## src/rtl/game_pkg.sv

```systemverilog
// rtl/game_pkg.sv - shared types and constants for the flappy-bird game blocks
package game_pkg;

    typedef logic [15:0][15:0] frame_t;

    localparam int          BIRD_COL  = 4;
    localparam logic [15:0] LFSR_SEED = 16'hACE1;

    typedef enum logic [1:0] {
        IDLE,
        RUN,
        OVER
    } game_state_t;

    // Pipe column: all rows lit except a run of `gap` rows starting at the clamped top.
    function automatic logic [15:0] pipe_word(input logic [3:0] rnd, input int gap);
        logic [15:0] ones;
        int          top;
        ones = 16'((32'd1 << gap) - 32'd1);
        top  = (int'(rnd) > 16 - gap) ? 16 - gap : int'(rnd);
        return ~(ones << top);
    endfunction

endpackage

```

## src/rtl/lfsr16.sv

```systemverilog
// rtl/lfsr16.sv - free-running 16-bit Fibonacci LFSR, taps 16,14,13,11
module lfsr16
    import game_pkg::*;
(
    input  logic        clk,
    input  logic        reset,
    output logic [15:0] q
);

    always_ff @(posedge clk) begin
        if (reset) begin
            q <= LFSR_SEED;
        end else begin
            q <= {q[14:0], q[15] ^ q[13] ^ q[12] ^ q[10]};
        end
    end

endmodule

```

## src/rtl/pipe_scheduler.sv

```systemverilog
// rtl/pipe_scheduler.sv - pipe field scroller, collision detect, score and game-over FSM
module pipe_scheduler
    import game_pkg::*;
#(
    parameter int TICK_DIV = 1000,
    parameter int SPACING  = 4,
    parameter int GAP      = 4
) (
    input  logic               clk,
    input  logic               reset,
    input  logic               start,
    input  logic [15:0]        bird,
    output logic [15:0][15:0]  pipes,
    output logic               step,
    output logic               over,
    output logic [7:0]         score
);

    localparam int TW = (TICK_DIV > 1) ? $clog2(TICK_DIV) : 1;
    localparam int SW = $clog2(SPACING);

    game_state_t   state;
    game_state_t   state_next;
    logic          enter_run;
    logic [TW-1:0] tick;
    logic [SW-1:0] spawn_cnt;
    logic [15:0]   rnd;
    logic          collide;
    logic          tick_wrap;
    logic          do_step;
    logic          spawn;
    logic          unused_rnd;

    lfsr16 u_lfsr (
        .clk   (clk),
        .reset (reset),
        .q     (rnd)
    );

    assign unused_rnd = ^rnd[15:4];

    assign collide   = (state == RUN) && ((pipes[BIRD_COL] & bird) != 16'h0);
    assign tick_wrap = (tick == TW'(TICK_DIV - 1));
    // A collision wins over a coinciding step: nothing moves on the fatal cycle.
    assign do_step   = (state == RUN) && !collide && tick_wrap;
    assign spawn     = (spawn_cnt == '0);

    always_comb begin
        state_next = state;
        enter_run  = 1'b0;
        case (state)
            IDLE, OVER: begin
                if (start) begin
                    state_next = RUN;
                    enter_run  = 1'b1;
                end
            end
            RUN: begin
                if (collide) begin
                    state_next = OVER;
                end
            end
            default: state_next = IDLE;
        endcase
    end

    always_ff @(posedge clk) begin
        if (reset) begin
            state     <= IDLE;
            pipes     <= '0;
            score     <= 8'd0;
            over      <= 1'b0;
            step      <= 1'b0;
            tick      <= '0;
            spawn_cnt <= '0;
        end else begin
            state <= state_next;
            over  <= (state_next == OVER);
            step  <= do_step;
            if (enter_run) begin
                pipes     <= '0;
                score     <= 8'd0;
                tick      <= '0;
                spawn_cnt <= '0;
            end else if ((state == RUN) && !collide) begin
                tick <= tick_wrap ? '0 : tick + 1'b1;
                if (do_step) begin
                    for (int i = 0; i < 15; i++) begin
                        pipes[i] <= pipes[i+1];
                    end
                    pipes[15] <= spawn ? pipe_word(rnd[3:0], GAP) : 16'h0;
                    spawn_cnt <= (spawn_cnt == SW'(SPACING - 1)) ? '0 : spawn_cnt + 1'b1;
                    if ((pipes[BIRD_COL] != 16'h0) && (score != 8'hFF)) begin
                        score <= score + 8'd1;
                    end
                end
            end
        end
    end

endmodule

```

## config.mk

```make
export PLATFORM = ihp-sg13g2
export DESIGN_NAME = pipe_scheduler
export DESIGN_NICKNAME = d
export VERILOG_FILES = /design/src/rtl/game_pkg.sv /design/src/rtl/lfsr16.sv /design/src/rtl/pipe_scheduler.sv
export SDC_FILE = /design/constraint.sdc
export NUM_CORES = 1
export LEC_CHECK = 0
export BUFFER_PORTS_ARGS = -buffer_cell sg13g2_buf_2
export CAP_MARGIN = 20
export CORE_UTILIZATION = 25
export DETAILED_ROUTE_END_ITERATION = 16
export SLEW_MARGIN = 5
export SYNTH_ARGS = -nofsm -noshare
export SYNTH_HDL_FRONTEND = slang
export SYNTH_SLANG_ARGS = --single-unit
```

## constraint.sdc

```tcl
create_clock -name clk -period 1.9 [get_ports clk]
set_input_delay 0.095 -clock clk [delete_from_list [all_inputs] [get_ports clk]]
set_output_delay 0.095 -clock clk [all_outputs]
set_load 0.005 [all_outputs]
```

-- After elaboration in Yosys (flattened, before gate mapping)
Index checks and enable logic that the tools add are counted.
- register bits: 296
- latch bits: 0
- bits in writable memories: 0
- bits in read-only memories: 0
- bits of input ports: 19
- logic and storage cells: 61
- memories: 0
- $add $sub $neg: 3
- $mul: 0
- div/mod/pow operators: 0
- magnitude comparators: 1
- eq/ne operators: 6
- shift operators: 1
- multiplexer cells: 9
- bitwise gates (word level): 5
- reduce and logical (&&, ||, !) cells: 13
- operators with widths (kind ; number):
    16-bit nonzero test ; 2
    16-bit bitwise AND ; 1
    16-bit 2-to-1 mux ; 1
    16-bit inverter ; 1
    4-bit by 4-bit left shift with 16-bit output (first input constant) ; 1
    10-bit by 1-bit adder with 10-bit output (second input constant) ; 1
    10-bit equality test (second input constant) ; 1
    10-bit 2-to-1 mux ; 1
    8-bit by 1-bit adder with 8-bit output (second input constant) ; 1
    8-bit != test (second input constant) ; 1
    2-bit equality test (second input constant) ; 3
    2-bit 2-to-1 mux ; 3
    4-bit greater-than comparator (second input constant) ; 1
    1-bit logical AND ; 4
    2-bit logical NOT ; 2
    4-bit 2-to-1 mux ; 1
    2-bit one-hot mux with 2 select lines ; 1
    2-bit OR reduction ; 2
    3-bit AND reduction ; 1
    1-bit bitwise XOR ; 3
    2-bit by 1-bit adder with 2-bit output (second input constant) ; 1
    2-bit by 1-bit equality test with 1-bit output (second input constant) ; 1
    1-bit 2-to-1 mux ; 2
    2-bit AND reduction ; 1
    1-bit logical NOT ; 1

-- Depth between registers and ports, before layout
Gate-level depths: netlist (run 1).
- depth in word-level cells: 7
- gate-level depth with buffers: 10
- gate-level depth less buffers: 5

-- Cells and area by module
From an unflattened synthesis (run 1), not the netlist that was laid out.
- cells, all modules: 1338
- area total of the unflattened synthesis: 23683.1 µm²
- modules (own cells, without submodules) (module ; times used ; cells an instance ; area each (µm²)):
    pipe_scheduler ; 1 ; 1301 ; 22688.8
    lfsr16 ; 1 ; 37 ; 994.3

-- Worst setup path before layout (run 1)
Ideal clock, no wire load.
- path kind: flip-flop to flip-flop
- from: register tick[6]
- to: register pipes[66] (netlist bit)
- data arrival time: 1212 ps
- data required time: 1774 ps
- path slack: 562 ps
- stages on the path, launching flop included: 10
- path through: dfrbpq_1 -> nand4_1 -> or4_1 -> or4_2 -> buf_1 -> buf_8 -> buf_8 -> buf_4 -> nand2_1 -> a21oi_1
- cells in the longest elaborated chain, start to end: 3
- ends and longest elaborated chain (item ; line ; RTL):
    start, declared ; pipe_scheduler.sv:25 ; logic [TW-1:0] tick;
    start signal, assigned ; pipe_scheduler.sv:86 ; tick <= tick_wrap ? '0 : tick + 1'b1;
    10-bit equality test ; pipe_scheduler.sv:43 ; assign tick_wrap = (tick == TW'(TICK_DIV - 1));
    1-bit logical AND ; pipe_scheduler.sv:45 ; assign do_step = (state == RUN) && !collide && tick_wrap;
    2-bit AND reduction (no source line) ; -- ;
    end signal, assigned by index ; pipe_scheduler.sv:89 ; pipes[i] <= pipes[i+1];
    end, declared ; pipe_scheduler.sv:13 ; output logic [15:0][15:0] pipes,
No other way between the ends.
A chain may end at the register's enable or synchronous reset.

-- Worst setup path in the final report (run 1)
- from: register pipes[66] (netlist bit)
- to: register pipes[250] (netlist bit)
- cells in the longest elaborated chain, start to end: 7
- ends and longest elaborated chain (item ; line ; RTL):
    16-bit bitwise AND (*) ; pipe_scheduler.sv:42 ; assign collide = (state == RUN) && ((pipes[BIRD_COL] & bird) != 16'h0);
    16-bit nonzero test (*) ; pipe_scheduler.sv:42 ;
    1-bit logical AND (*) ; pipe_scheduler.sv:42 ;
    1-bit logical NOT (*) ; pipe_scheduler.sv:45, pipe_scheduler.sv:85 ;
    1-bit logical AND (*) ; pipe_scheduler.sv:45, pipe_scheduler.sv:85 ;
    1-bit logical AND ; pipe_scheduler.sv:45 ;
    2-bit AND reduction (no source line) (*) ; -- ;
Every way passes the cells marked *; elsewhere a longest branch is shown, timed or not.

==> results.cfg, run 1 <==
[global_route]
grt_pass1_vias = 11254
grt_util_all_layers = 0.0662
grt_pass1_wl_um = 87700
grt_overflow = 0
antenna_found_initial = 0
grt_max_degree = 9

[synth]
synth_common_cells = 506 x nand2_1, 295 x dfrbpq_1, 267 x a21oi_1
syn_area_per_cell_um2 = 17.4
synth_area_leaders = dfrbpq_1 62%, nand2_1 16%, a21oi_1 10%
synth_top_area_share = 0.621
synth-seq-cells = 295
synth.most_common_cell = nand2_1
synth_cell_types = 31
yosysTopAreaCell = dfrbpq_1
synth-seq-area-share = 0.621
syn-instance-count = 1336
synthFlopType = dfrbpq_1
mappedNetlistArea_um2 = 23300
ys_warn_count = 1

[sta]
rsz0062_at_grt = false
maxSlewViolCount = 0
finalClockSkew_ps = 5.91
fmaxAchievable_ghz = 0.574
layout_worst_path_cycle_share = 0.917
tns_ps = 0
final.min_clock_period_ps = 1740
finalSetupViolCount = 0
drv_fanout = 0
worst_slew_pin_slew_ps = 394
hold_viol_final = 0
slew_headroom = 0.843

[drt]
metal2_length_um = 31000
top_layer_used = Metal4
drt-pass1-iter-count = 5
vias = 11013
wl_metal4_um = 962
ant_nets = 0
detail_route.wirelength_um = 59600
drcViolationCount = 0
vias_per_cell = 5.37
drtIter0Drc = 602
metal3_length_um = 27600
routedWlPerCell_um = 29.1

[cts]
cts_tree = done
cts_setup_buffers = 0
cts_buffer_depth = 3
cts.htree.levels = 3
cts_made_buffers = 46
clk_latency_ps = 270
clk_pin_slew_worst_paths_ps = 20
cts_sinks = 295
cts-root-buf = buf_16

[critical_path]
cp_data_arrival_time_ps = 1880
crit_family = buffers and inverters
critPathMostFrequentCell = buf_1
crit_type = reg -> reg
startpoint_type = flop
crit_path_end_kind = flop
slowest_stage = dfrbpq_1
r2r_start = pipes[66]$_SDFFE_PP0P_
required_ps = 2030
cp-startpoint = pipes[66]$_SDFFE_PP0P_
path_max_fanout = 8
path_cells = a22oi_1 > nand4_1 > buf_1 > nor4_2 > buf_8 > buf_1 > buf_1 > nand3_1 > a21oi_1
cp_num_buf_inv = 4
max_stage_delay_ps = 200

[die]
dieHeight_um = 340
coreArea_um2 = 92000
ios = 285
initial_core_util = 0.253
die_area_um2 = 116000
rows = 80
num_tap_cells = 0
fp.dieW_um = 340

[placement]
io_buffers = 284
place.gp.congestion = 0.560
postPlaceCellArea_um2 = 28400
dp_hpwl_um = 48900

[power]
power_density_nw_per_um2 = 468
leakage_nw = 3970
irDropWorstVdd_mv = 11.8

[cells_and_area]
fin_nets = 2066
antenna_cells = 0
final_area_um2 = 30700
syn_to_final_growth_pct = 31.9
drive_gt1_frac = 0.174

[outcome]
outcome = finished clean

[hold_path]
worstHoldStart = start
hold_path_class = in -> reg

[flow_run]
cap_violations = 0
## worst register-to-register path: stages (launching register included)
cell      delay (ps)
dfrbpq_1         200
a22oi_1          130
nand4_1          150
buf_1            190
nor4_2           210
buf_8            150
buf_1            170
buf_1            190
nand3_1          120
a21oi_1          100
## kinds of logic (layout without fill, tap and decap cells)
group                     Yosys count  in the layout  synth area share
muxes                               3              3           0.00234
AOI/OAI and AO/OA                 291            291             0.114
DFF                               295            295             0.621
and+or+nand+nor                   624            624             0.210
xor gates and xnor gates           12             12           0.00749
other                               1            295          0.000312
buffers and inverters             110            529            0.0445
## power breakdown
part           internal, mW  switching [mW]
Combinational        0.0659           0.193
Sequential             8.43          0.0123
Clock                  3.75            1.91
## flip-flops by register name, summed over array words and instances (netlist names)
signal     cells
score          8
tick          10
u_lfsr.q      16
pipes        256
state          1
step           1
over           1
spawn_cnt      2
## per-layer routing
metal / track usage / vias to the layer above
Metal5: 0 / -
Metal2: 0.158 / 5025
Metal4: 0.000146 / 0
Metal1: - / 5789
Metal3: 0.111 / 199
## worst paths after layout
check | endpoint | slack, ps | cells after the start
worst max-delay path | pipes[250]$_SDFFE_PP0P_ | 160 | 9
worst min-delay path | over$_SDFF_PP0_ | 50 | 4
worst max register to register | pipes[250]$_SDFFE_PP0P_ | 160 | 9
worst min register to register | u_lfsr.q[12]$_SDFF_PP0_ | 260 | 1
## layout by cell type (no fill, tap or decap), types with 4 or more instances in the layout
cell        n
nand3b_1    8
xnor2_1     8
nor2_1     13
or2_1      12
nand3_1    16
xor2_1      4
o21ai_1    15
tiehi     295
nor2b_1    11
and2_1      9
and3_1      5
nor4_1      9
dfrbpq_1  295
nor3_1      4
buf_1     166
a21oi_1   267
buf_2     299
nand2b_1    9
and4_1      5
nand2_1   506
a22oi_1     8
nand4_1    12
buf_16     49
inv_1       8
## per-stage QoR
stage,hold WS [ps],setup slack (ps),power (mW),util,std cells
after floorplan,229,562,8.68,-,1630
after global placement,249,271,8.75,0.309,1996
after detailed placement,252,29.7,8.76,0.309,1998
after CTS,8.44,14.7,14.4,0.333,2049
after global routing,23.2,9.74,14.7,0.333,2049
final,49.7,158,14.4,0.333,2049
## final cells by class
type,count,area [um^2]
timing repair buffer,472,4050
clock inverter,1,5.44
fill,6004,61400
sequential,295,14500
tie,295,2140
clock buffer,49,2220
multi-input combinational,930,7760
inverter,7,38.1
## repair_timing
item	CTS	global route
hold endpoints to repair	4	0
gates resized for setup	0	3
setup endpoints to repair	0	31
hold buffers	1	0
No activity file was read; power rests on OpenSTA's default activity.
==> inputs of run 2 (changes only) <==
Settings changed: MAX_ROUTING_LAYER from default to Metal4, REMOVE_ABC_BUFFERS from default to 1.
==> run 2 against run 1 <==
  * Sequential power about the same
  * Utilization about the same
  * Register-to-register slack got worse by 50 ps
  * Highest routed layer unchanged
  * Final area down 0.11%
  * Combinational power about the same
  * Final cell count decreased by 0.73%
  * Fmax is 3.0% lower
  * Largest cell class unchanged
  * Clock power is essentially flat
  * Hold slack lost 28 ps
==> results.cfg, run 2 (synthesis gave the netlist of run 1 again) <==
[critical_path]
startpoint_type = flop
required_ps = 2040
crit_type = reg -> reg
crit_path_end_kind = flop
slowest_stage = dfrbpq_1
reg2reg_slack_ps = 100
cp_num_buf_inv = 5
crit_family = buffers and inverters
max_stage_delay_ps = 260
cp_data_arrival_time_ps = 1930
path_max_fanout = 7
path_cells = a22oi_1 > nand4_1 > buf_2 > nor4_2 > buf_8 > buf_1 > buf_2 > buf_1 > nand2_1 > a21oi_1

[global_route]
grt_overflow = 0
grt_pass1_vias = 11331
antenna_found_initial = 0
grt_max_degree = 9
grt_pass1_wl_um = 83700
grt_util_all_layers = 0.0860

[drt]
ant_nets = 0
routedWlPerCell_um = 27.4
vias_per_cell = 5.34
vias = 10866
drt-pass1-iter-count = 5
drcViolationCount = 0
detail_route.wirelength_um = 55800
drtIter0Drc = 603

[sta]
fmaxAchievable_ghz = 0.557
final.min_clock_period_ps = 1800
hold_viol_final = 0
drv_fanout = 0
slew_headroom = 0.856
layout_worst_path_cycle_share = 0.945
worst_slew_pin_slew_ps = 361
finalClockSkew_ps = 11.1
maxSlewViolCount = 0
whs_ps = 21.4
finalSetupViolCount = 0

[power]
p_int_mw = 12.2
irDropWorstVdd_mv = 7.20
leakage_nw = 3990
p_sw_mw = 2.10
seqPwrFrac = 0.588
power_density_nw_per_um2 = 468
p_clk_frac = 0.394
switching_share = 0.146
p_comb_frac = 0.018

[cells_and_area]
regMostFlops = pipes
drive_gt1_frac = 0.176
reg_top3 = pipes: 256 flops, u_lfsr.q: 16 flops, tick: 10 flops
antenna_cells = 0
stdcell_count = 2034
final_area_um2 = 30600
syn_to_final_growth_pct = 31.7
fin_nets = 2051
final_cell_mix = 506 x nand2_1, 295 x tiehi, 294 x dfrbpq_1
final_core_util = 0.333
final_common_cell = nand2_1
largest_reg_flops = 256

[cts]
cts_buffer_depth = 3
cts_tree = done
clk_latency_ps = 280
hold_buffers = 0
clk_pin_slew_worst_paths_ps = 20
cts_made_buffers = 46
cts_sinks = 295
cts-root-buf = buf_16
cts.htree.levels = 3

[placement]
place.gp.congestion = 0.716
place_inst = 1982
dp_hpwl_um = 45200
io_buffers = 284
postPlaceCellArea_um2 = 28400

[die]
rows = 80
die_area_um2 = 116000
fp.dieW_um = 340
dieHeight_um = 340
initial_core_util = 0.253
coreArea_um2 = 92000
num_tap_cells = 0
ios = 285

[hold_path]
hold_path_class = in -> reg

[flow_run]
cap_violations = 0

[outcome]
outcome = finished clean
-- run 2: cell types whose count changed in the layout (fill, tap and decap cells not counted), sizes merged --
cell,before,now
buf,520,506
dlygate4sd3,1,0
-- run 2: worst paths after layout --
check / start / end / cells after the start
worst max register to register: pipes[73]$_SDFFE_PP0P_ / pipes[21]$_SDFFE_PP0P_ / 10
worst min register to register: u_lfsr.q[8]$_SDFF_PP0_ / u_lfsr.q[9]$_SDFF_PP0_ / 1
worst min-delay path: reset / state[0]$_SDFF_PP0_ / 2
worst max-delay path: pipes[73]$_SDFFE_PP0P_ / pipes[21]$_SDFFE_PP0P_ / 10
-- run 2: routing by layer --
metal   up-vias  wire length (um)  track usage
Metal5        -                 0            -
Metal4        0              1530      0.00106
Metal3      183             25200        0.101
Metal2     4928             29100        0.151
Metal1     5755                 -            -
-- run 2: worst register-to-register path, stage delays in order, from the launching register on --
cell      delay (ps)
dfrbpq_1         260
a22oi_1          180
nand4_1          160
buf_2            130
nor4_2           200
buf_8            150
buf_1            140
buf_2            140
buf_1            130
nand2_1           80
a21oi_1           90
-- run 2: power groups by stage --
stage	combinational (mW)	clock, mW	sequential [mW]
4_1_cts	0.249	5.75	8.44
2_1_floorplan	0.154	0	8.51
5_1_grt	0.295	5.99	8.44
3_3_place_gp	0.245	0	8.51
6_report	0.258	5.65	8.44
3_5_place_dp	0.247	0	8.51
-- run 2: metrics by stage --
stage	power, mW	setup TNS (ps)	setup slack, ps
6_report	14.3	0	104
2_1_floorplan	8.66	-1179870	-4740
3_3_place_gp	8.75	0	119
5_1_grt	14.7	-16.4	-16.4
3_5_place_dp	8.76	0	119
4_1_cts	14.4	0	65.7
-- run 2: final cells by class --
cell class | count | area [um^2]
clock buffers | 49 | 2220
tie cells | 295 | 2140
fillers | 5956 | 61400
repair buffers | 457 | 4010
clock inverters | 1 | 5.44
flip-flops and latches | 295 | 14500
multi-input cells | 930 | 7760
inverters | 7 | 38.1
-- run 2: repair_timing --
action / CTS / global route
setup endpoints to repair: 0 / 53
setup buffers: 0 / 2
resized for setup: 0 / 1
==> inputs of run 3 (changes only) <==
--- a/config.mk
+++ b/config.mk
@@ -16,2 +16,3 @@
 export SYNTH_HDL_FRONTEND = slang
+export SYNTH_HIERARCHICAL = 1
 export SYNTH_SLANG_ARGS = --single-unit
==> constraint.sdc (replaced) <==
create_clock -name clk -period 1.9 [get_ports clk]
set_input_delay 0.38 -clock clk [delete_from_list [all_inputs] [get_ports clk]]
set_output_delay 0.38 -clock clk [all_outputs]
set_load 0.005 [all_outputs]
==> run 3 against run 2 <==
  * Fmax rose by 1.1%
  * Register-to-register slack improved by 20 ps
  * Synthesized cell count rose by 0.15%
  * Synthesized area rose by 1.8%
==> results.cfg, run 3 <==
[critical_path]
required_ps = 2040
critPathMostFrequentCell = buf_8
path_cells = nand4_1 > or4_1 > nor4_1 > buf_4 > buf_16 > buf_8 > buf_8 > buf_1 > nand2_1 > a21oi_1
path_max_fanout = 8
ff2ff_path_depth = 10
crit_type = reg -> reg
cp_data_arrival_time_ps = 1920
slowest_stage = or4_1
startpoint_type = flop
crit_path_end_kind = flop
max_stage_delay_ps = 280

[cts]
cts_tree = done
cts-root-buf = buf_16
ctsResizeCount = 0
clk_pin_slew_worst_paths_ps = 30
clk_latency_ps = 280
cts.htree.levels = 3
cts_buffer_depth = 3
cts_sinks = 295
cts_made_buffers = 46

[sta]
layout_worst_path_cycle_share = 0.935
slew_headroom = 0.876
finalSetupViolCount = 0
hold_viol_final = 0
rsz0062_at_grt = false
final.min_clock_period_ps = 1780
whs_ps = 259
fmaxAchievable_ghz = 0.563
tns_ps = 0
worst_slew_pin_slew_ps = 312
maxSlewViolCount = 0
drv_fanout = 0
finalClockSkew_ps = 8.41

[synth]
synth.most_common_cell = nand2_1
syn-instance-count = 1338
synth_top_area_share = 0.610
syn_area_per_cell_um2 = 17.7
mappedNetlistArea_um2 = 23700
synth_common_cells = 505 x nand2_1, 295 x dfrbpq_1, 265 x a21oi_1
synth_cell_types = 31
synthFlopType = dfrbpq_1
yosysTopAreaCell = dfrbpq_1
synth-seq-area-share = 0.610
synth_area_leaders = dfrbpq_1 61%, nand2_1 15%, a21oi_1 10%
ys_warn_count = 4
synth-seq-cells = 295

[cells_and_area]
final_core_util = 0.330
antenna_cells = 0
syn_to_final_growth_pct = 31.1
num-fill-cells = 6060
reg_top3 = pipes: 256 flops, u_lfsr/q: 16 flops, tick: 10 flops
final_cell_mix = 505 x nand2_1, 314 x buf_2, 295 x dfrbpq_1, 295 x tiehi, 265 x a21oi_1
largest_reg_flops = 256
final_area_um2 = 31100
fin_nets = 2074
final_common_cell = nand2_1
drive_gt1_frac = 0.193
regMostFlops = pipes

[drt]
drtIter0Drc = 597
detail_route.wirelength_um = 56900
ant_nets = 0
drcViolationCount = 0
vias_per_cell = 5.36
drt-pass1-iter-count = 5
routedWlPerCell_um = 27.7
vias = 11025

[power]
power_density_nw_per_um2 = 463
p_total_mw = 14.4
leakage_nw = 4100
irDropWorstVdd_mv = 17.2

[die]
initial_core_util = 0.252
ios = 285
die_area_um2 = 118000
num_tap_cells = 0
coreArea_um2 = 94100
dieHeight_um = 343
fp.dieW_um = 343
rows = 81

[global_route]
grt_pass1_wl_um = 84100
antenna_found_initial = 0
grt_overflow = 0
grt_max_degree = 9
grt_pass1_vias = 11399
grt_util_all_layers = 0.0852

[placement]
place.gp.congestion = 0.660
postPlaceCellArea_um2 = 28800
dp_hpwl_um = 45500
io_buffers = 284

[outcome]
outcome = finished clean

[hold_path]
min_path_cells = 1
hold_path_class = reg -> reg

[flow_run]
cap_violations = 0
run 3: metal layers:
metal	track usage	share of wire	wire, um
Metal5	-	0	0
Metal4	0.00338	0.027	1540
Metal3	0.0987	0.44	25100
Metal2	0.150	0.53	30200
run 3: worst paths after layout:
path	startpoint	to	slack, ps
max reg2reg	tick[5]$_SDFFE_PP0P_	pipes[202]$_SDFFE_PP0P_	120
min	u_lfsr/q[7]$_SDFF_PP1_	u_lfsr/q[8]$_SDFF_PP0_	260
max	tick[5]$_SDFFE_PP0P_	pipes[202]$_SDFFE_PP0P_	120
min reg2reg	u_lfsr/q[7]$_SDFF_PP1_	u_lfsr/q[8]$_SDFF_PP0_	260
run 3: kinds of logic (layout without fill, tap and decap cells):
family                 Yosys count  in the layout  synth area share
AND/OR/NAND/NOR                627            627             0.206
buffers and inverters          110            536            0.0617
AO/OA/AOI/OAI                  288            288             0.111
multiplexers                     4              4           0.00306
XOR/XNOR                        12             12           0.00735
other                            2            295          0.000613
flip-flops                     295            295             0.610
run 3: critical path: cells and delay by family, from the launching register on:
family / cells / cell delay [ps]
compound gates: 1 / 80
buf+inv: 5 / 620
flops: 1 / 220
simple gates: 4 / 740
run 3: stage by stage:
step / instances / setup slack (ps)
CTS: 2056 / 92.7
finish: 2057 / 123
detailed placement: 2006 / -46.2
global route: 2057 / 7.41
global placement: 2004 / 9.68
floorplan: 1527 / -9890
run 3: final cells by class:
type / count / area, um^2 / area share
clock buffers: 49 / 2220 / 0.0716
repair buffers: 480 / 4450 / 0.143
multi-input cells: 931 / 7750 / 0.250
clock inverters: 1 / 5.44 / 0.000175
inverters: 6 / 32.7 / 0.00105
tie cells: 295 / 2140 / 0.0689
flip-flops and latches: 295 / 14500 / 0.465
run 3: power breakdown:
group | switching (mW) | internal [mW]
clock network | 1.91 | 3.75
logic | 0.192 | 0.0715
registers | 0.0126 | 8.43
total | 2.12 | 12.3
run 3: what timing repair did:
item / CTS / global route
setup endpoints to repair: 0 / 4
hold buffers: 0 / 0
setup buffers: 0 / 1
